## src/rtl/ddr2_wr_pkg.sv

```systemverilog
// ============================================================================
// Package     : ddr2_wr_pkg
// Description : Shared definitions for the DDR2 write-path burst sequencer:
//               FSM state encoding and the burst-counter width helper.
// Revision    : 1.0 - initial release
// ============================================================================
`default_nettype none

package ddr2_wr_pkg;

  typedef enum logic [2:0] {
    ST_IDLE = 3'd0,
    ST_REQ  = 3'd1,
    ST_DATA = 3'd2,
    ST_DONE = 3'd3,
    ST_HOLD = 3'd4
  } wr_state_e;

  // Width able to hold the values 0..burst inclusive.
  function automatic int BURST_CNT_W(input int burst);
    return $clog2(burst + 1);
  endfunction

endpackage

`default_nettype wire

```

## src/rtl/wr_skid_buf.sv

```systemverilog
// ============================================================================
// Module      : wr_skid_buf
// Description : One-entry skid that absorbs the FIFO's one-cycle read
//               latency. A word that arrives while the sink is stalled is
//               parked here and presented first on the next transfer.
// Ports       : clk_i, rst_i        clock, async active-high reset
//               in_data_i, in_vd_i  word arriving from the FIFO
//               out_rdy_i           sink can accept data
//               out_data_o          presented word (0 when nothing valid)
//               out_vd_o            presented word is valid
//               full_o              skid holds a word
// Revision    : 1.0 - initial release
// ============================================================================
`default_nettype none

module wr_skid_buf #(
  parameter int DATA_WIDTH = 64
) (
  input  logic                  clk_i,
  input  logic                  rst_i,
  input  logic [DATA_WIDTH-1:0] in_data_i,
  input  logic                  in_vd_i,
  input  logic                  out_rdy_i,
  output logic [DATA_WIDTH-1:0] out_data_o,
  output logic                  out_vd_o,
  output logic                  full_o
);

  logic                  full_q, full_d;
  logic [DATA_WIDTH-1:0] data_q, data_d;

  always_comb begin
    full_d = full_q;
    data_d = data_q;
    if (full_q) begin
      if (out_rdy_i) full_d = 1'b0;
    end else if (in_vd_i && !out_rdy_i) begin
      // The reader only issues a read while the skid is empty, so an
      // arriving word never collides with a parked one.
      full_d = 1'b1;
      data_d = in_data_i;
    end
  end

  always_ff @(posedge clk_i or posedge rst_i) begin
    if (rst_i) begin
      full_q <= 1'b0;
      data_q <= '0;
    end else begin
      full_q <= full_d;
      data_q <= data_d;
    end
  end

  assign out_vd_o   = full_q | in_vd_i;
  assign out_data_o = full_q ? data_q : (in_vd_i ? in_data_i : '0);
  assign full_o     = full_q;

endmodule

`default_nettype wire

```

## src/rtl/wr_burst_ctrl.sv

```systemverilog
// ============================================================================
// Module      : wr_burst_ctrl
// Description : Write-path burst sequencer. Waits until a full burst is
//               buffered in wr_fifo, requests a write command, then moves
//               WRITE_BURST words from the FIFO to the controller with
//               ready/valid backpressure. The address advances per burst and
//               wraps to base_addr at addr_limit.
// Ports       : rd_clk, reset            clock, async active-high reset
//               enable                   allow new bursts
//               base_addr, addr_limit    address region [base, limit)
//               rd_data_count            FIFO fill level
//               fifo_data, fifo_vd       FIFO read data / valid
//               rd_fifo                  FIFO read enable
//               wr_req, wr_addr, wr_ack  command handshake
//               wr_data, wr_data_vd,
//               wr_data_rdy              data handshake
//               burst_done, busy         status
//               burst_cnt                completed-burst count
// Config      : WR_BURST_CNT_EN - when defined, burst_cnt counts completed
//               bursts (wrapping 16-bit); otherwise it is tied to zero.
// Revision    : 1.0 - initial release
// ============================================================================
`default_nettype none

module wr_burst_ctrl
  import ddr2_wr_pkg::*;
#(
  parameter int DATA_WIDTH  = 64,
  parameter int WRITE_BURST = 8,
  parameter int ADDR_WIDTH  = 27
) (
  input  logic                  rd_clk,
  input  logic                  reset,
  input  logic                  enable,
  input  logic [ADDR_WIDTH-1:0] base_addr,
  input  logic [ADDR_WIDTH-1:0] addr_limit,
  input  logic [9:0]            rd_data_count,
  input  logic [DATA_WIDTH-1:0] fifo_data,
  input  logic                  fifo_vd,
  output logic                  rd_fifo,
  output logic                  wr_req,
  output logic [ADDR_WIDTH-1:0] wr_addr,
  input  logic                  wr_ack,
  output logic [DATA_WIDTH-1:0] wr_data,
  output logic                  wr_data_vd,
  input  logic                  wr_data_rdy,
  output logic                  burst_done,
  output logic                  busy,
  output logic [15:0]           burst_cnt
);

  localparam int               CNT_W   = BURST_CNT_W(WRITE_BURST);
  localparam logic [CNT_W-1:0] BURST_N = CNT_W'(WRITE_BURST);

  wr_state_e             state_q, state_d;
  logic [CNT_W-1:0]      issued_q, issued_d;
  logic [CNT_W-1:0]      sent_q, sent_d;
  logic [ADDR_WIDTH-1:0] addr_q, addr_d;
  logic                  idle_seen_q;
  logic                  load_base;
  logic                  start;
  logic                  xfer;
  logic                  skid_full;
  logic                  skid_in_vd;
  logic [ADDR_WIDTH:0]   addr_next;

  // base_addr is only followed once IDLE has lasted a second cycle (or
  // straight out of reset), so back-to-back bursts keep the advanced address.
  assign load_base  = (state_q == ST_IDLE) && idle_seen_q;
  assign start      = enable && (rd_data_count >= 10'(WRITE_BURST));
  // One extra bit so the limit comparison sees the carry.
  assign addr_next  = {1'b0, addr_q} + (ADDR_WIDTH + 1)'(WRITE_BURST);
  // Words still in flight when the FSM left DATA (e.g. across reset) are
  // ignored.
  assign skid_in_vd = fifo_vd && (state_q == ST_DATA);
  assign xfer       = wr_data_vd && wr_data_rdy;

  wr_skid_buf #(
    .DATA_WIDTH (DATA_WIDTH)
  ) u_skid (
    .clk_i      (rd_clk),
    .rst_i      (reset),
    .in_data_i  (fifo_data),
    .in_vd_i    (skid_in_vd),
    .out_rdy_i  (wr_data_rdy),
    .out_data_o (wr_data),
    .out_vd_o   (wr_data_vd),
    .full_o     (skid_full)
  );

  always_comb begin
    state_d  = state_q;
    issued_d = issued_q;
    sent_d   = sent_q;
    addr_d   = addr_q;
    rd_fifo  = 1'b0;
    case (state_q)
      ST_IDLE: begin
        issued_d = '0;
        sent_d   = '0;
        if (load_base) addr_d = base_addr;
        if (start)     state_d = ST_REQ;
      end
      ST_REQ: begin
        if (wr_ack) state_d = ST_DATA;
      end
      ST_DATA: begin
        rd_fifo = wr_data_rdy && !skid_full && (issued_q < BURST_N);
        if (rd_fifo) issued_d = issued_q + 1'b1;
        if (xfer) begin
          sent_d = sent_q + 1'b1;
          if (sent_d == BURST_N) state_d = ST_DONE;
        end
      end
      ST_DONE: begin
        addr_d  = (addr_next >= {1'b0, addr_limit}) ? base_addr
                                                    : addr_next[ADDR_WIDTH-1:0];
        state_d = ST_HOLD;
      end
      ST_HOLD: begin
        // Gives rd_data_count a cycle to reflect the drained burst.
        state_d = ST_IDLE;
      end
      default: state_d = ST_IDLE;
    endcase
  end

  always_ff @(posedge rd_clk or posedge reset) begin
    if (reset) begin
      state_q     <= ST_IDLE;
      issued_q    <= '0;
      sent_q      <= '0;
      addr_q      <= '0;
      idle_seen_q <= 1'b1;
    end else begin
      state_q     <= state_d;
      issued_q    <= issued_d;
      sent_q      <= sent_d;
      addr_q      <= addr_d;
      idle_seen_q <= (state_q == ST_IDLE);
    end
  end

  assign wr_req     = (state_q == ST_REQ);
  assign burst_done = (state_q == ST_DONE);
  assign busy       = (state_q != ST_IDLE);
  assign wr_addr    = load_base ? base_addr : addr_q;

`ifdef WR_BURST_CNT_EN
  logic [15:0] burst_cnt_q;

  always_ff @(posedge rd_clk or posedge reset) begin
    if (reset) begin
      burst_cnt_q <= '0;
    end else if (state_q == ST_DONE) begin
      burst_cnt_q <= burst_cnt_q + 16'd1;
    end
  end

  assign burst_cnt = burst_cnt_q;
`else
  assign burst_cnt = '0;
`endif

endmodule

`default_nettype wire

```

## config.mk

```make
export PLATFORM = asap7
export DESIGN_NAME = wr_burst_ctrl
export DESIGN_NICKNAME = d
export VERILOG_FILES = /design/src/rtl/ddr2_wr_pkg.sv /design/src/rtl/wr_skid_buf.sv /design/src/rtl/wr_burst_ctrl.sv
export SDC_FILE = /design/constraint.sdc
export NUM_CORES = 1
export LEC_CHECK = 0
export ABC_AREA = 1
export BUFFER_PORTS_ARGS = -buffer_cell BUFx2_ASAP7_75t_R
export CAP_MARGIN = 30
export CORE_UTILIZATION = 47
export CORNER = BC
export DETAILED_ROUTE_END_ITERATION = 12
export PLACE_DENSITY = 0.8
export SYNTH_ARGS = -nofsm -noshare
export SYNTH_HDL_FRONTEND = slang
export SYNTH_SLANG_ARGS = --single-unit
```

## constraint.sdc

```tcl
# times in ps, capacitances in fF
create_clock -name rd_clk -period 887 [get_ports rd_clk]
set_input_delay 177.4 -clock rd_clk [delete_from_list [all_inputs] [get_ports rd_clk]]
set_output_delay 177.4 -clock rd_clk [all_outputs]
set_load 0.5 [all_outputs]
```

## asap7_excerpts/config.mk

```make
# Some lines of asap7/config.mk
# The design's config.mk overrides what is set with ?=.
export DONT_USE_CELLS          = *x1p*_ASAP7* *xp*_ASAP7*
export DONT_USE_CELLS          += SDF* ICG*
export PLACE_DENSITY ?= 0.60
export MIN_ROUTING_LAYER       ?= M2
export MIN_CLK_ROUTING_LAYER   ?= M4
export MAX_ROUTING_LAYER       ?= M7
```

## asap7_excerpts/tech.lef

```lef
# Some lines of asap7/lef/asap7_tech_1x_201209.lef
LAYER M2
  TYPE ROUTING ;
  DIRECTION HORIZONTAL ;
  WIDTH 0.018 ;
  PITCH 0.045 0.036 ;
END M2
LAYER M3
  TYPE ROUTING ;
  DIRECTION VERTICAL ;
  PITCH 0.036 ;
  WIDTH 0.018 ;
END M3
LAYER M4
  TYPE ROUTING ;
  DIRECTION HORIZONTAL ;
  PITCH 0.048 ;
  WIDTH 0.024 ;
END M4
LAYER M5
  TYPE ROUTING ;
  DIRECTION VERTICAL ;
  PITCH 0.048 ;
  WIDTH 0.024 ;
END M5
LAYER M6
  TYPE ROUTING ;
  DIRECTION HORIZONTAL ;
  PITCH 0.064 ;
  WIDTH 0.032 ;
END M6
LAYER M7
  TYPE ROUTING ;
  DIRECTION VERTICAL ;
  PITCH 0.064 ;
  WIDTH 0.032 ;
  TYPE ROUTING ;
  DIRECTION VERTICAL ;
END M7
# Some lines of asap7/lef/asap7sc7p5t_28_R_1x_220121a.lef
SITE asap7sc7p5t
  CLASS CORE ;
  SIZE 0.054 BY 0.270 ;
END asap7sc7p5t
```

## asap7_excerpts/setRC.tcl

```tcl
# Some lines of asap7/setRC.tcl
# Resistance in kohm and capacitance in fF, per um of wire. Final timing uses extracted values instead.
set_layer_rc -layer M2 -resistance 4.62311E-02 -capacitance 1.84542E-01
set_layer_rc -layer M3 -resistance 3.63251E-02 -capacitance 1.53955E-01
set_layer_rc -layer M4 -resistance 2.03083E-02 -capacitance 1.89434E-01
set_layer_rc -layer M5 -resistance 1.93005E-02 -capacitance 1.71593E-01
set_layer_rc -layer M6 -resistance 1.18619E-02 -capacitance 1.76146E-01
set_layer_rc -layer M7 -resistance 1.25311E-02 -capacitance 1.47030E-01
set_wire_rc -signal -resistance 3.23151E-02 -capacitance 1.73323E-01
set_wire_rc -clock -resistance 5.13971E-02 -capacitance 1.44549E-01
```

## asap7_excerpts/cells.lib

```liberty
/* Parts of the Liberty data used for synthesis and timing (excerpt, values as in the source). It
   holds, for a selection of cell families, the type with the most instances after synthesis of the
   first run. It also covers part of the worst setup path after synthesis of the first run. Delay
   tables are given for some arcs of that path, cut to the rows and columns near its slews and
   loads. Of an arc's conditions, only those that set its delay on the path are kept. Further tables
   are examples, with their first few index points only. All files have the units and conditions of
   the first. Everything else is left out. */
/* asap7/lib/NLDM/asap7sc7p5t_AO_RVT_FF_nldm_211120.lib.gz */
library (asap7sc7p5t_AO_RVT_FF_nldm_211120) {
  delay_model : table_lookup;
  capacitive_load_unit (1,ff);
  leakage_power_unit : "1pW";
  time_unit : "1ps";
  voltage_unit : "1V";
  input_threshold_pct_fall : 50;
  input_threshold_pct_rise : 50;
  nom_temperature : 0;
  nom_voltage : 0.77;
  output_threshold_pct_fall : 50;
  output_threshold_pct_rise : 50;
  slew_lower_threshold_pct_fall : 10;
  slew_lower_threshold_pct_rise : 10;
  slew_upper_threshold_pct_fall : 90;
  slew_upper_threshold_pct_rise : 90;
  operating_conditions (PVT_0P77V_0C) {
    process : 1;
    temperature : 0;
    voltage : 0.77;
  }
  lu_table_template (delay_template_7x7_x1) {
    variable_1 : input_net_transition;
    variable_2 : total_output_net_capacitance;
  }
  cell (AO21x1_ASAP7_75t_R) {
    area : 0.08748;
    leakage_power () {
      value : 82.0151;
    }
    pin (Y) {
      direction : output;
      function : "(A1 * A2) + (B)";
    }
    pin (A1) {
      direction : input;
      capacitance : 0.620008;
    }
    pin (A2) {
      direction : input;
      capacitance : 0.634173;
    }
    pin (B) {
      direction : input;
      capacitance : 0.634463;
    }
  }
  cell (AO22x1_ASAP7_75t_R) {
    area : 0.13122;
    pin (Y) {
      direction : output;
      function : "(A1 * A2) + (B1 * B2)";
      timing () {
        related_pin : "B1";
        timing_sense : positive_unate;
        timing_type : combinational;
        when : "(!A1 * A2 * B2)";
        cell_rise (delay_template_7x7_x1) {
          index_1 ("5, 10, 20, 40");
          index_2 ("0.72, 1.44");
          values ( \
            "15.0232, 17.5319", \
            "15.9356, 18.4395", \
            "17.6318, 20.1518", \
            "20.0805, 22.6702" \
          );
        }
      }
    }
    pin (A1) {
      direction : input;
      capacitance : 0.415121;
    }
    pin (A2) {
      direction : input;
      capacitance : 0.451093;
    }
    pin (B1) {
      direction : input;
      capacitance : 0.439486;
    }
    pin (B2) {
      direction : input;
      capacitance : 0.466129;
    }
  }
}
/* asap7/lib/NLDM/asap7sc7p5t_INVBUF_RVT_FF_nldm_220122.lib.gz */
library (asap7sc7p5t_INVBUF_RVT_FF_nldm_211120) {
  lu_table_template (delay_template_7x7_x1) {
    variable_1 : input_net_transition;
    variable_2 : total_output_net_capacitance;
  }
  cell (BUFx2_ASAP7_75t_R) {
    area : 0.0729;
    pin (Y) {
      direction : output;
      function : "A";
      timing () {
        related_pin : "A";
        timing_sense : positive_unate;
        timing_type : combinational;
        cell_rise (delay_template_7x7_x1) {
          index_1 ("10, 20, 40");
          index_2 ("2.88, 5.76, 11.52");
          values ( \
            "16.6819, 20.7855, 28.5441", \
            "19.4002, 23.4934, 31.2509", \
            "23.184, 27.2907, 35.1222" \
          );
        }
      }
    }
    pin (A) {
      direction : input;
      capacitance : 0.577042;
    }
  }
  cell (INVx1_ASAP7_75t_R) {
    area : 0.04374;
    leakage_power () {
      value : 32.6162;
    }
    pin (Y) {
      direction : output;
      function : "!A";
    }
    pin (A) {
      direction : input;
      capacitance : 0.683716;
    }
  }
}
/* asap7/lib/NLDM/asap7sc7p5t_SIMPLE_RVT_FF_nldm_211120.lib.gz */
library (asap7sc7p5t_SIMPLE_RVT_FF_nldm_250407) {
  lu_table_template (delay_template_7x7) {
    variable_1 : input_net_transition;
    variable_2 : total_output_net_capacitance;
  }
  cell (AND3x1_ASAP7_75t_R) {
    area : 0.08748;
    pin (Y) {
      direction : output;
      function : "(A * B * C)";
      timing () {
        related_pin : "C";
        timing_sense : positive_unate;
        timing_type : combinational;
        cell_rise (delay_template_7x7) {
          index_1 ("5, 10");
          index_2 ("0.72, 1.44");
          values ( \
            "17.1344, 19.7394", \
            "17.804, 20.4043" \
          );
        }
      }
    }
    pin (A) {
      direction : input;
      capacitance : 0.653322;
    }
    pin (B) {
      direction : input;
      capacitance : 0.612447;
    }
    pin (C) {
      direction : input;
      capacitance : 0.645417;
    }
  }
  cell (NAND2x1_ASAP7_75t_R) {
    area : 0.08748;
    cell_leakage_power : 73.0228;
    leakage_power () {
      value : 73.0228;
    }
    pin (Y) {
      direction : output;
      function : "(!A) + (!B)";
    }
    pin (A) {
      direction : input;
      capacitance : 1.07898;
    }
    pin (B) {
      direction : input;
      capacitance : 1.08055;
    }
  }
  cell (NOR2x1_ASAP7_75t_R) {
    area : 0.08748;
    cell_leakage_power : 45.8729;
    leakage_power () {
      value : 45.8729;
    }
    pin (Y) {
      direction : output;
      function : "(!A * !B)";
    }
    pin (A) {
      direction : input;
      capacitance : 1.08944;
    }
    pin (B) {
      direction : input;
      capacitance : 1.10419;
    }
  }
}
/* asap7/lib/NLDM/asap7sc7p5t_SEQ_RVT_FF_nldm_220123.lib */
library (asap7sc7p5t_SEQ_RVT_FF_nldm_220123) {
  power_lut_template (passive_power_template_7x1) {
    variable_1 : input_transition_time;
  }
  cell (DFFASRHQNx1_ASAP7_75t_R) {
    area : 0.37908;
    leakage_power () {
      value : 190.671;
    }
    pin (QN) {
      direction : output;
      function : "IQN";
    }
    pin (CLK) {
      direction : input;
      capacitance : 0.503152;
      internal_power () {
        when : "(!D * !RESETN * !SETN * !QN)";
        rise_power (passive_power_template_7x1) {
          index_1 ("5, 10");
          values ( \
            "0.3345, 0.32966" \
          );
        }
      }
    }
    pin (D) {
      direction : input;
      capacitance : 0.623429;
    }
    pin (RESETN) {
      direction : input;
      capacitance : 0.802909;
    }
    pin (SETN) {
      direction : input;
      capacitance : 1.16446;
    }
    ff (IQN,IQNN) {
      clear : "!SETN";
      clocked_on : "CLK";
      next_state : "!D";
      preset : "!RESETN";
    }
  }
}
```

Word-level counts from Yosys, hierarchy flattened
Index checks and enable logic that the tools add are counted.
W data, S select, Z words.
{ "totals": {"ff_bits": 104, "out_inout_bits": 112, "word_cells": 59} }
{ "classes": {"n_addsub": 3, "n_lt_le_gt_ge": 3, "eq_ne": 9, "mux": 18, "n_bitwise": 2, "n_reduce_logical": 17} }
{ "ops": {"columns": ["operator", "n"], "rows": [
  ["$mux W64", 2],
  ["$mux W27", 2],
  ["$pmux W27 S2", 1],
  ["$add A27 B4 Y28 const B", 1],
  ["$ge A28 B27 Y1", 1],
  ["$pmux W4 S2", 2],
  ["$mux W3", 4],
  ["$pmux W3 S4", 1],
  ["$ge A10 B4 Y1 const B", 1],
  ["$add A4 B1 Y4 const B", 2],
  ["$mux W4", 2],
  ["$logic_and A1 B1 Y1", 7],
  ["$eq A3 B2 Y1 const B", 2],
  ["$ne A2 B1 Y1 const B", 3],
  ["$reduce_and A2 Y1", 3],
  ["$eq A4 B4 Y1 const B", 1],
  ["$lt A4 B4 Y1 const B", 1],
  ["$mux W1", 4],
  ["$ne A2 B2 Y1 const B", 2],
  ["$reduce_and A4 Y1", 1],
  ["$reduce_bool A2 Y1", 2],
  ["$eq A3 B1 Y1 const B", 1],
  ["$logic_not A3 Y1", 1],
  ["$reduce_bool A3 Y1", 1],
  ["other kinds (3)", 4]
]} }

Logic depth before layout (Yosys ltp)
Gate-level depths: netlist of the first run.
{ "depth": {"word_depth": 6, "depth_mapped": 19} }

Cells and area by module
From an unflattened synthesis of the first run, not the netlist that was laid out.
{ "unflattened": {"hier_cells": 1082, "area_unflattened_um2": 130.958} }
{ "by_module_without_submodules": {"columns": ["mod", "n_inst", "cells_each", "area_per_inst_um2", "seq_area_each_um2"], "rows": [
  ["wr_burst_ctrl", 1, 654, 70.640, 14.784],
  ["wr_skid_buf", 1, 428, 60.317, 24.640]
]} }

Least setup slack after synthesis of the first run
Ideal clock, no wire load.
{ "synth_path": {"path_type": "input -> output", "start": "in fifo_vd", "end": "out wr_data[10]", "t_arrival_ps": 253.3, "required_time_ps": 709.6, "setup_slack_ps": 456.3, "path_stages": 4, "n_path_buf": 2, "path_cell_list": "AND3x1 -> BUFx2 -> BUFx2 -> AO22x1"} }
{ "synth_between": {"elab_chain_cells": 3} }
{ "synth_rtl": {"columns": ["element", "line_no", "rtl"], "rows": [
  ["from (decl)", "wr_burst_ctrl.sv:39", "input logic fifo_vd,"],
  ["$logic_and A1 B1 Y1", "wr_burst_ctrl.sv:75", "assign skid_in_vd = fifo_vd && (state_q == ST_DATA);"],
  ["$mux W64 (2 in a row)", "wr_skid_buf.sv:56", "assign out_data_o = full_q ? data_q : (in_vd_i ? in_data_i : '0);"],
  ["to (decl)", "wr_burst_ctrl.sv:44", "output logic [DATA_WIDTH-1:0] wr_data,"]
]} }
No other way between the ends.

Final worst setup path of the first run
{ "layout_path": {"start": "reg state_q[2]", "end": "out wr_addr[18]"} }
{ "layout_between": {"elab_chain_cells": 3} }
{ "layout_rtl": {"columns": ["element", "line_no", "rtl"], "rows": [
  ["from (decl)", "wr_burst_ctrl.sv:55", "wr_state_e state_q, state_d;"],
  ["from (signal assigned)", "wr_burst_ctrl.sv:136", "state_q <= state_d;"],
  ["$logic_not A3 Y1", "wr_burst_ctrl.sv:69", "assign load_base = (state_q == ST_IDLE) && idle_seen_q;"],
  ["$logic_and A1 B1 Y1", "wr_burst_ctrl.sv:69", null],
  ["$mux W27", null, null],
  ["to (decl)", "wr_burst_ctrl.sv:42", "output logic [ADDR_WIDTH-1:0] wr_addr,"]
]} }
No other way between the ends.

The excerpt's cells in the synthesized netlist of the first run
{ "synth_cell_usage": {"columns": ["lib_cell", "n", "total_area_um2"], "rows": [
  ["INVx1", 174, 7.611],
  ["NOR2x1", 164, 14.347],
  ["DFFASRHQNx1", 104, 39.424],
  ["AO21x1", 104, 9.098],
  ["NAND2x1", 89, 7.786],
  ["AO22x1", 65, 8.529],
  ["BUFx2", 56, 4.082],
  ["AND3x1", 16, 1.400],
  ["other types (28)", 232, 28.956],
  ["all cells", 1004, 121.233]
]} }

Slew, load and delay along the worst setup path after synthesis of the first run
Ideal clock, no wire load.
{ "synth_path_start": {"path_type": "input -> output", "port_arrival_ps": 177.4} }
{ "synth_path_arcs": {"columns": ["lib_cell", "arc", "edges", "in_slew_ps", "load_cap_fF", "arc_delay_ps", "t_out_ps"], "rows": [
  ["AND3x1", "C -> Y", "rise -> rise", 0.0, 1.14, 18.0, 195.4],
  ["BUFx2", "A -> Y", "rise -> rise", 12.0, 5.22, 20.6, 216.0],
  ["BUFx2", "A -> Y", "rise -> rise", 18.5, 4.39, 21.1, 237.1],
  ["AO22x1", "B1 -> Y", "rise -> rise", 16.2, 0.50, 16.2, 253.3]
]} }
{ "synth_capture": {"t_arrival_ps": 253.3, "required_time_ps": 709.6, "setup_slack_ps": 456.3} }

==> impl_metrics.toml, run 1 <==
[die]
core_um2 = 254.6
fp-row-count = 59
dieArea_um2 = 326.2
die_w_um = 18.06
ios = 246
initial_core_util_pct = 47.61
die_height_um = 18.06

[synthesis]
seq_area_frac_synth_pct = 32.52
ys_types = 36
yosys_warnings = 1
syn_area_per_cell_um2 = 0.1208
postSynthCellCount = 1004
synth_area_um2 = 121.2
ys_seq_elements = 104

[global_routing]
globalRouteOverflowTotal = 0
track_usage_pct = 10.21
grt_pass1_vias = 9063
grt_max_degree = 129
grt_pass1_wl_um = 4353

[detailed_routing]
wire_per_inst_um = 1.934
viasPerCell = 6.657
first_pass_iters = 3
drt_wl_total_um = 2767
dr_total_vias = 9526
antenna_left = 0
initialDrtViolationCount = 154
drc = 0

[power_and_ir_drop]
peakVddDrop_v = 0.002759
power_per_cell_area_nw_per_um2 = 8886
switching_share_pct = 45.89
intPower_uw = 701.7
clkPwrFrac_pct = 8.7
pwr-share-comb_pct = 61.1
fin_total_pwr_mw = 1.297
seqPwrFrac_pct = 30.2
p_leak_nw = 72.56
switchingPower_uw = 595.2

[finish]
drive_gt1_share_pct = 25.21
final_nets = 1442
utilization_pct = 57.32
layout_commonest_cell = "BUFx2"
postLayoutCellArea_um2 = 146.0
area_delta_synth_final_pct = 20.40
final_cell_mix = "BUFx2 (226), INVx1 (173), NOR2x1 (164)"
diodes = 0

[worst_setup_path]
rrSetupSlack_ps = 471
cp.required_ps = 710
r2r_end = "addr_q[13]$_DFFE_PP0P_"
worstPathMaxFanout = 19
r2r-start = "addr_q[3]$_DFFE_PP0P_"
arrival_ps = 409
worst-setup-path-type = "reg -> out"
worst-r2r-cell-count = 15
end_kind = "output pin"
start_kind = "register"

[timing]
relSlewSlack_pct = 44.10
final.setup.tns_ps = 0
worst-slew-pin-transition_ps = 178.9
finalSetupViolCount = 0
finalCritPeriodShare_pct = 66.08
finClkSkew_ps = 5.986
report.final.slew_viol_count = 0
hold_viol_final = 0
min_period_ps = 586.1
max_freq_ghz = 1.706
rsz0062_at_grt = "false"

[clock_network]
cts-resized-gates = 0
cts_root_buffer = "BUFx4"
cts_setup_buffers = 0
clockBufferDepth = 2
holdBufCountCts = 0
insertion_delay_ps = 53
path_clk_slew_ps = 28
cts_tree = "built"
cts_max_level = 3
cts_sinks = 104
cts-buffers-inserted = 9

[min_path]
whs_endpoint = "issued_q[3]$_DFFE_PP0P_"
hold_class = "reg -> reg"
min_from = "issued_q[3]$_DFFE_PP0P_"
hold_depth = 1

[place]
dpl-instance-area_um2 = 142.9
place.detailed.hpwl_um = 2169
globalplace.congestion = 0.5784
port_buffers = 226

[status]
run_status = "finished clean"

[flow_run]
cap_violations = 0
==> worst max-delay path by stage <==
| stage | depth (start not counted) | start | end |
|---|---|---|---|
| final | 10 | state_q[2]$_DFFE_PP0P_ | wr_addr[18] |
| after floorplan | 1 | reset | idle_seen_q$_DFF_PP1_ |
| after global placement | 8 | state_q[2]$_DFFE_PP0P_ | wr_addr[19] |
| after global routing | 10 | state_q[2]$_DFFE_PP0P_ | wr_addr[18] |
| after detailed placement | 10 | state_q[2]$_DFFE_PP0P_ | wr_addr[13] |
| after CTS | 10 | state_q[2]$_DFFE_PP0P_ | wr_addr[13] |
==> state kept, by name (all words and copies together), names as in the netlist <==
| name | cells |
|---|---|
| state_q | 3 |
| issued_q | 4 |
| addr_q | 27 |
| u_skid.full_o | 1 |
| u_skid.data_q | 64 |
| sent_q | 4 |
| idle_seen_q | 1 |
==> area by class of cell <==
cell class / count / area, um2
clock buffer: 10 / 1.152
clock inverter: 6 / 1.545
fill: 1422 / 108.7
inverter: 177 / 7.800
multi-input combinational: 660 / 68.95
sequential: 104 / 39.42
tap: 118 / 3.441
tie: 120 / 5.249
timing repair buffer: 236 / 18.40
==> metal layers <==
metal  GRT usage (%)  wire length, um
M7                 0                0
M6                 0                0
M5             3.188              139
M4             5.841              415
M3             20.12             1296
M2             21.16              915
==> through the flow <==
step	setup WS (ps)	hold WS (ps)	cells
global route	282.3	40.73	1431
CTS	303.4	39.56	1430
finish	300.9	39.99	1431
floorplan	437.9	37.94	1122
global placement	328.5	39.27	1407
detailed placement	365.4	39.41	1414
==> worst max-delay path, stage by stage, from the launching register on <==
cell and delay [ps]:
DFFASRHQNx1 57, AND3x1 43, INVx1 36, NOR2x1 57
INVx1 57, BUFx6f 31, BUFx12f 18, NOR2x1 9
AO21x1 12, INVx1 8, BUFx2 14
==> cell families (layout without fill, tap and decap cells) <==
| logic type | Yosys count | in the layout | share of synthesized area, % |
|---|---|---|---|
| buf+inv | 238 | 429 | 10.58 |
| fa+ha+maj | 4 | 4 | 0.4330 |
| compound gates | 295 | 295 | 26.64 |
| other cells | 2 | 120 | 0.07216 |
| flops | 104 | 104 | 32.52 |
| simple gates | 348 | 348 | 28.01 |
| xor+xnor | 13 | 13 | 1.744 |
==> cells in the mapped netlist, drive strengths merged <==
| library cell | number | area [um2] |
|---|---|---|
| AND2 | 28 | 2.508 |
| TIEHI | 1 | 0.04374 |
| NOR3 | 10 | 1.604 |
| OAI22 | 1 | 0.1458 |
| NAND3 | 17 | 2.989 |
| OA22 | 1 | 0.1458 |
| OR5 | 1 | 0.1166 |
| OA211 | 2 | 0.2333 |
| AND4 | 2 | 0.2041 |
| AND3 | 16 | 1.400 |
| NOR2 | 178 | 16.39 |
| OA21 | 6 | 0.6124 |
| TIELO | 1 | 0.04374 |
| OAI21 | 78 | 9.098 |
| BUF | 61 | 5.045 |
| MAJ | 4 | 0.5249 |
| NAND2 | 95 | 8.661 |
| INV | 177 | 7.786 |
| OR2 | 1 | 0.08748 |
| AO32 | 1 | 0.1166 |
| AOI21 | 37 | 4.316 |
| DFFASRHQN | 104 | 39.42 |
| XNOR2 | 1 | 0.1604 |
| AO22 | 65 | 8.529 |
| XOR2 | 12 | 1.954 |
| AO21 | 104 | 9.098 |
==> power by group through the flow <==
stage / sequential, mW / clock (mW) / combinational (mW)
finish: 0.392 / 0.113 / 0.792
global route: 0.398 / 0.120 / 0.833
CTS: 0.391 / 0.115 / 0.795
detailed placement: 0.396 / 0 / 0.793
global placement: 0.395 / 0 / 0.783
floorplan: 0.381 / 0 / 0.663
Note: power is estimated with default switching activity, not from simulation.
==> run 2: changes to the inputs <==
--- a/config.mk
+++ b/config.mk
@@ -5,13 +5,13 @@
 export SDC_FILE = /design/constraint.sdc
 export NUM_CORES = 1
 export LEC_CHECK = 0
-export ABC_AREA = 1
+export ABC_AREA = 0
 export BUFFER_PORTS_ARGS = -buffer_cell BUFx2_ASAP7_75t_R
 export CAP_MARGIN = 30
 export CORE_UTILIZATION = 47
 export CORNER = BC
 export DETAILED_ROUTE_END_ITERATION = 12
-export PLACE_DENSITY = 0.8
+export PLACE_DENSITY = 0.83
 export SYNTH_ARGS = -nofsm -noshare
 export SYNTH_HDL_FRONTEND = slang
 export SYNTH_SLANG_ARGS = --single-unit
==> constraint.sdc (replaced) <==
# times in ps, capacitances in fF
create_clock -name rd_clk -period 523 [get_ports rd_clk]
set_input_delay 104.6 -clock rd_clk [delete_from_list [all_inputs] [get_ports rd_clk]]
set_output_delay 104.6 -clock rd_clk [all_outputs]
set_load 0.5 [all_outputs]
==> run 2 against run 1 <==
- register-to-register slack got worse by 390 ps
- worst setup slack worse by 230 ps
- global-route usage grew 0.38 points
- synthesized cell count is 13% lower
- sequential share of layout area up 2.3 points
- flip-flop and latch count unchanged
- clock power increased by 66%
- total power up 67%
- non-clock buffer count up 1
- wire length fell by 2.0%
- cell count is 11% lower
- critical path depth fell by 4
- critical path type unchanged
==> impl_metrics.toml, run 2 <==
[power_and_ir_drop]
switching_share_pct = 38.90
peakVddDrop_v = 0.004009
fin_total_pwr_mw = 2.163
clkPwrFrac_pct = 8.7
intPower_mw = 1.321
p_leak_nw = 66.70
pwr-share-comb_pct = 61.7
power_per_cell_area_nw_per_um2 = 16090
seqPwrFrac_pct = 29.6
switchingPower_uw = 841.2

[timing]
finalCritPeriodShare_pct = 86.48
report.final.slew_viol_count = 0
relSlewSlack_pct = 49.75
worst-slew-pin-transition_ps = 160.8
final.setup.tns_ps = 0
hold_viol_final = 0
finalSetupViolCount = 0
max_freq_ghz = 2.211
finClkSkew_ps = 4.373
rsz0062_at_grt = "false"
min_period_ps = 452.3
layout_setup_ws_ps = 70.71

[detailed_routing]
wirelength_m2_um = 930
wl_m3_um = 1245
initialDrtViolationCount = 271
first_pass_iters = 4
dr_total_vias = 9434
drt_wl_total_um = 2712
antenna_left = 0
drc = 0
viasPerCell = 7.405
wire_per_inst_um = 2.129
routed-wl-m4_um = 358

[finish]
final.fill_count = 1238
area_delta_synth_final_pct = 20.04
layout_commonest_cell = "BUFx2"
largest_reg_flops = 64
diodes = 0
top_register = "u_skid.data_q"
drive_gt1_share_pct = 39.07
postLayoutCellArea_um2 = 134.4
layout.cells.non_filler = 1274
multiInputGateArea_um2 = 61.85
final_nets = 1291
final_cell_mix = "BUFx2 (226), AO21x1 (115), DFFASRHQNx1 (104), TIEHIx1 (104)"
regArea_um2 = 39.42
reg_top3 = "u_skid.data_q: 64 flops, addr_q: 27 flops"

[place]
dpl-instance-area_um2 = 131.6
place_inst = 1258
dp_slack_ps = 89.39
globalplace.congestion = 0.5663
port_buffers = 226
place.detailed.hpwl_um = 1962

[die]
die_w_um = 17.44
initial_core_util_pct = 48.12
ios = 246
die_height_um = 17.44
core_um2 = 232.7
dieArea_um2 = 304.0
fp-row-count = 56

[synthesis]
synthFlopType = "DFFASRHQNx1"
synth_area_um2 = 112.0
synth_top_area_cell = "DFFASRHQNx1"
seq_area_frac_synth_pct = 35.21
postSynthCellCount = 872
yosysTopAreaCellShare_pct = 35.21
synth.top_cells.by_area = "DFFASRHQNx1 (35%), AO21x1 (9.0%), OA21x2 (8.9%)"
async_flop_share_pct = 100.0
syn_area_per_cell_um2 = 0.1284
yosysMostFrequentCell = "AO21x1"
yosys_warnings = 1
synth_commonest_cells = "AO21x1 (115), DFFASRHQNx1 (104), INVx1 (99)"
ys_seq_elements = 104
ys_types = 41

[clock_network]
path_clk_slew_ps = 25
cts_max_level = 3
cts_setup_buffers = 0
cts_tree = "built"
holdBufCountCts = 0
cts-resized-gates = 0
cts-buffers-inserted = 9
clockBufferDepth = 2
cts_sinks = 104
cts_root_buffer = "BUFx4"
insertion_delay_ps = 53

[global_routing]
grt.m3_usage_pct = 20.07
globalRouteOverflowTotal = 0
grt_max_degree = 66
grt_most_used_layer = "M2"
m2_usage_pct = 24.78
use_m4_pct = 2.934
grt_pass1_vias = 8569
track_usage_pct = 10.60
grt_pass1_wl_um = 4210

[worst_setup_path]
max_stage_delay_ps = 68
end_kind = "output pin"
path_buf_inv = 3
start_kind = "register"
crit_family = "buffers and inverters"
cpMaxStageDelayCell = "DFFASRHQNx1"
path_cells = "INVx1, AND2x2, AND3x2, BUFx6f, AO22x1, BUFx2"
cp.required_ps = 418
arrival_ps = 348
worst-setup-path-type = "reg -> out"
worstPathMaxFanout = 53

[flow_run]
cap_violations = 0

[min_path]
hold_class = "reg -> reg"

[status]
run_status = "finished clean"
## run 2: cell types whose count changed after synthesis, sizes merged, moves of 18 or more
cell	previous run	this run
AOI21	37	6
OA211	2	20
XNOR2	1	20
OR3	0	51
OAI21	78	13
OA21	6	98
NOR2	178	28
INV	177	99
NAND2	95	38
BUF	61	81
## run 2: worst paths after layout
kind                       cells after the start                             to              startpoint  slack (ps)
max in group asynchronous                      3  u_skid.data_q[29]$_DFFE_PP0P_                   reset         336
min                                            1          sent_q[3]$_DFFE_PP0P_   sent_q[3]$_DFFE_PP0P_          41
min in group asynchronous                      2  u_skid.data_q[20]$_DFFE_PP0P_                   reset          66
max                                            6                    wr_data[29]  state_q[1]$_DFFE_PP0P_          71
min reg2reg                                    1          sent_q[3]$_DFFE_PP0P_   sent_q[3]$_DFFE_PP0P_          41
max reg2reg                                   10          addr_q[2]$_DFFE_PP0P_   addr_q[4]$_DFFE_PP0P_          78
## run 2: metrics by stage
step / util [%] / hold slack, ps
2_1_floorplan: - / 38.69
3_3_place_gp: 56.57 / 39.55
3_5_place_dp: 56.57 / 40.76
4_1_cts: 57.76 / 41.34
5_1_grt: 57.76 / 41.81
6_report: 57.76 / 41.04
## run 2: power by group through the flow
stage | registers (mW) | logic (mW) | clock network [mW]
CTS | 0.639 | 1.33 | 0.191
detailed placement | 0.649 | 1.33 | 0
finish | 0.640 | 1.33 | 0.188
global placement | 0.647 | 1.31 | 0
global route | 0.649 | 1.39 | 0.200
floorplan | 0.604 | 1.17 | 0
## run 2: layout make-up
class / instances / area share, %
multi-input cells: 586 / 46.01
flip-flops and latches: 104 / 29.33
repair buffers: 237 / 13.02
tie cells: 120 / 3.905
inverters: 99 / 3.232
well taps: 112 / 2.430
clock inverters: 7 / 1.388
clock buffers: 9 / 0.6834
## run 2: worst reg2reg max path, delay by kind of cell, from the launching register on
family	cells	stage delay [ps]
and+or+nand+nor	5	187
DFF	1	68
AOI/OAI and AO/OA	5	177
## run 2: cells by family (layout without fill, tap and decap cells)
kind of cell,Yosys count,after routing,synth area share [%]
xor gates and xnor gates,28,28,4.010
other,2,120,0.07813
adders and majority gates,3,3,0.3516
AOI/OAI and AO/OA,346,346,33.74
and+or+nand+nor,209,209,17.12
buffers and inverters,180,352,9.492
DFF,104,104,35.21
## run 2: metal layers
layer | part of all wire, % | vias to the layer above
M7 | 0 | -
M1 | - | 3503
M6 | 0 | 0
M3 | 46 | 734
M5 | 6.5 | 0
M2 | 34 | 5037
M4 | 13 | 160
==> run 3: changes to the inputs <==
--- a/config.mk
+++ b/config.mk
@@ -8,10 +8,12 @@
 export ABC_AREA = 0
 export BUFFER_PORTS_ARGS = -buffer_cell BUFx2_ASAP7_75t_R
 export CAP_MARGIN = 30
-export CORE_UTILIZATION = 47
+export CELL_PAD_IN_SITES_DETAIL_PLACEMENT = 1
+export CELL_PAD_IN_SITES_GLOBAL_PLACEMENT = 2
+export CORE_UTILIZATION = 31
 export CORNER = BC
 export DETAILED_ROUTE_END_ITERATION = 12
-export PLACE_DENSITY = 0.83
+export PLACE_DENSITY = 0.87
 export SYNTH_ARGS = -nofsm -noshare
 export SYNTH_HDL_FRONTEND = slang
 export SYNTH_SLANG_ARGS = --single-unit
==> run 3 against run 2 <==
- final area rose by 0.87%
- hold slack got worse by 0.42 ps
- wire length increased by 17%
- first-iteration DRC count down 21%
- clock power grew 5%
- die area rose by 45%
- clock skew grew 1.1 ps
- non-clock buffer count increased by 1
- cell count up 2.3%
- highest routed layer unchanged
==> impl_metrics.toml, run 3 (synthesized netlist as in run 2, its figures left out) <==
[timing]
finClkSkew_ps = 5.503
report.final.slew_viol_count = 0
rsz0062_at_grt = "false"
finalSetupViolCount = 0
relSlewSlack_pct = 23.00
max_freq_ghz = 2.196
min_period_ps = 455.3
worst-slew-pin-transition_ps = 246.4
final.setup.tns_ps = 0
hold_slack_ps = 40.62
finalCritPeriodShare_pct = 87.06
hold_viol_final = 0

[clock_network]
cts_max_level = 3
clockBufferDepth = 2
cts-resized-gates = 0
cts-buffers-inserted = 9
insertion_delay_ps = 54
holdBufCountCts = 0
cts_root_buffer = "BUFx4"
path_clk_slew_ps = 29
cts_tree = "built"
cts_sinks = 104
cts_setup_buffers = 0

[finish]
top_register = "u_skid.data_q"
diodes = 0
postLayoutCellArea_um2 = 135.6
final_nets = 1292
drive_gt1_share_pct = 39.21
largest_reg_flops = 64
reg_top3 = "u_skid.data_q: 64 flops, addr_q: 27 flops"
layout_commonest_cell = "BUFx2"
final_cell_mix = "BUFx2 (226), AO21x1 (115), DFFASRHQNx1 (104), TIEHIx1 (104)"
area_delta_synth_final_pct = 21.08

[global_routing]
grt_pass1_wl_um = 4766
globalRouteOverflowTotal = 0
grt_max_degree = 66
grt_pass1_vias = 9005
track_usage_pct = 8.457

[worst_setup_path]
critPathLaunch = "state_q[1]$_DFFE_PP0P_"
rrSetupSlack_ps = 81
cpMaxStageDelayCell = "DFFASRHQNx1"
r2r_end = "addr_q[24]$_DFFE_PP0P_"
r2r-start = "addr_q[3]$_DFFE_PP0P_"
cp.required_ps = 418
path_buf_inv = 3
crit_family = "buffers and inverters"
start_kind = "register"
max_stage_delay_ps = 70
worstPathMaxFanout = 51
path_cells = "INVx1, AND2x2, AND3x2, BUFx6f, AO22x1, BUFx2"
worst-setup-path-type = "reg -> out"
arrival_ps = 351
worst-path-stages = 6
end_kind = "output pin"
worst-r2r-cell-count = 11
endpoint = "wr_data[31]"

[die]
die_height_um = 21.01
initial_core_util_pct = 31.26
core_um2 = 358.2
fp-row-count = 70
dieArea_um2 = 441.2
die_w_um = 21.01
ios = 246

[min_path]
hold_class = "reg -> reg"

[power_and_ir_drop]
peakVddDrop_v = 0.002734
p_leak_nw = 66.80
power_per_cell_area_nw_per_um2 = 16160

[flow_run]
cap_violations = 0

[detailed_routing]
drt_wl_total_um = 3167
dr_total_vias = 9539
drc = 0
antenna_left = 0
wire_per_inst_um = 2.431
initialDrtViolationCount = 214
first_pass_iters = 4
viasPerCell = 7.321

[place]
dpl-instance-area_um2 = 132.6
globalplace.congestion = 0.5379
place.detailed.hpwl_um = 2266
port_buffers = 226

[status]
run_status = "finished clean"
run 3: worst min-delay path by stage:
| stage | end | start | slack, ps | cells past startpoint |
|---|---|---|---|---|
| after global placement | sent_q[3]$_DFFE_PP0P_ | sent_q[3]$_DFFE_PP0P_ | 40 | 1 |
| after detailed placement | sent_q[3]$_DFFE_PP0P_ | sent_q[3]$_DFFE_PP0P_ | 40 | 1 |
| after global routing | sent_q[3]$_DFFE_PP0P_ | sent_q[3]$_DFFE_PP0P_ | 43 | 1 |
| after floorplan | sent_q[3]$_DFFE_PP0P_ | sent_q[3]$_DFFE_PP0P_ | 39 | 1 |
| final | sent_q[3]$_DFFE_PP0P_ | sent_q[3]$_DFFE_PP0P_ | 41 | 1 |
| after CTS | sent_q[3]$_DFFE_PP0P_ | sent_q[3]$_DFFE_PP0P_ | 40 | 1 |
run 3: metal layers:
layer  part of all wire, %  GRT usage, %  wire length (um)
M2                      40         20.28              1256
M3                      46         16.45              1450
M4                      11         2.700               358
M5                     3.2         1.958               101
M6                       0             0                 0
M7                       0             0                 0
run 3: layout make-up:
| cell class | count | area, um2 |
|---|---|---|
| tie cells | 120 | 5.249 |
| inverters | 99 | 4.345 |
| multi-input cells | 586 | 61.91 |
| clock inverters | 6 | 1.837 |
| fillers | 2262 | 222.7 |
| repair buffers | 238 | 17.58 |
| flip-flops and latches | 104 | 39.42 |
| well taps | 140 | 4.082 |
| clock buffers | 10 | 1.152 |
run 3: worst register-to-register path, stage by stage (launching register included):
cell         delay, ps
DFFASRHQNx1         69
OR4x1               65
OR3x1               41
OA33x2              29
OR5x1               40
NOR3x1              12
AND5x1              31
AOI221x1            22
OAI21x1             43
BUFx3               35
AO21x1              24
OA221x2             16
run 3: stage by stage:
stage | instances | power, mW | utilization [%] | worst slack [ps]
CTS | 1303 | 2.198 | 37.85 | 79.24
global route | 1303 | 2.274 | 37.85 | 61.56
floorplan | 990 | 1.772 | - | 146.7
finish | 1303 | 2.191 | 37.85 | 67.66
global placement | 1287 | 1.987 | 37.01 | 92.99
detailed placement | 1287 | 2.004 | 37.01 | 92.21
run 3: power by group:
part           total (mW)  switching [mW]  leakage, nW  internal [mW]
Clock               0.197           0.129         1.56         0.0683
Sequential          0.641           0.122         12.3          0.518
Combinational        1.35           0.604         52.9          0.748
Total                2.19           0.856         66.8           1.33
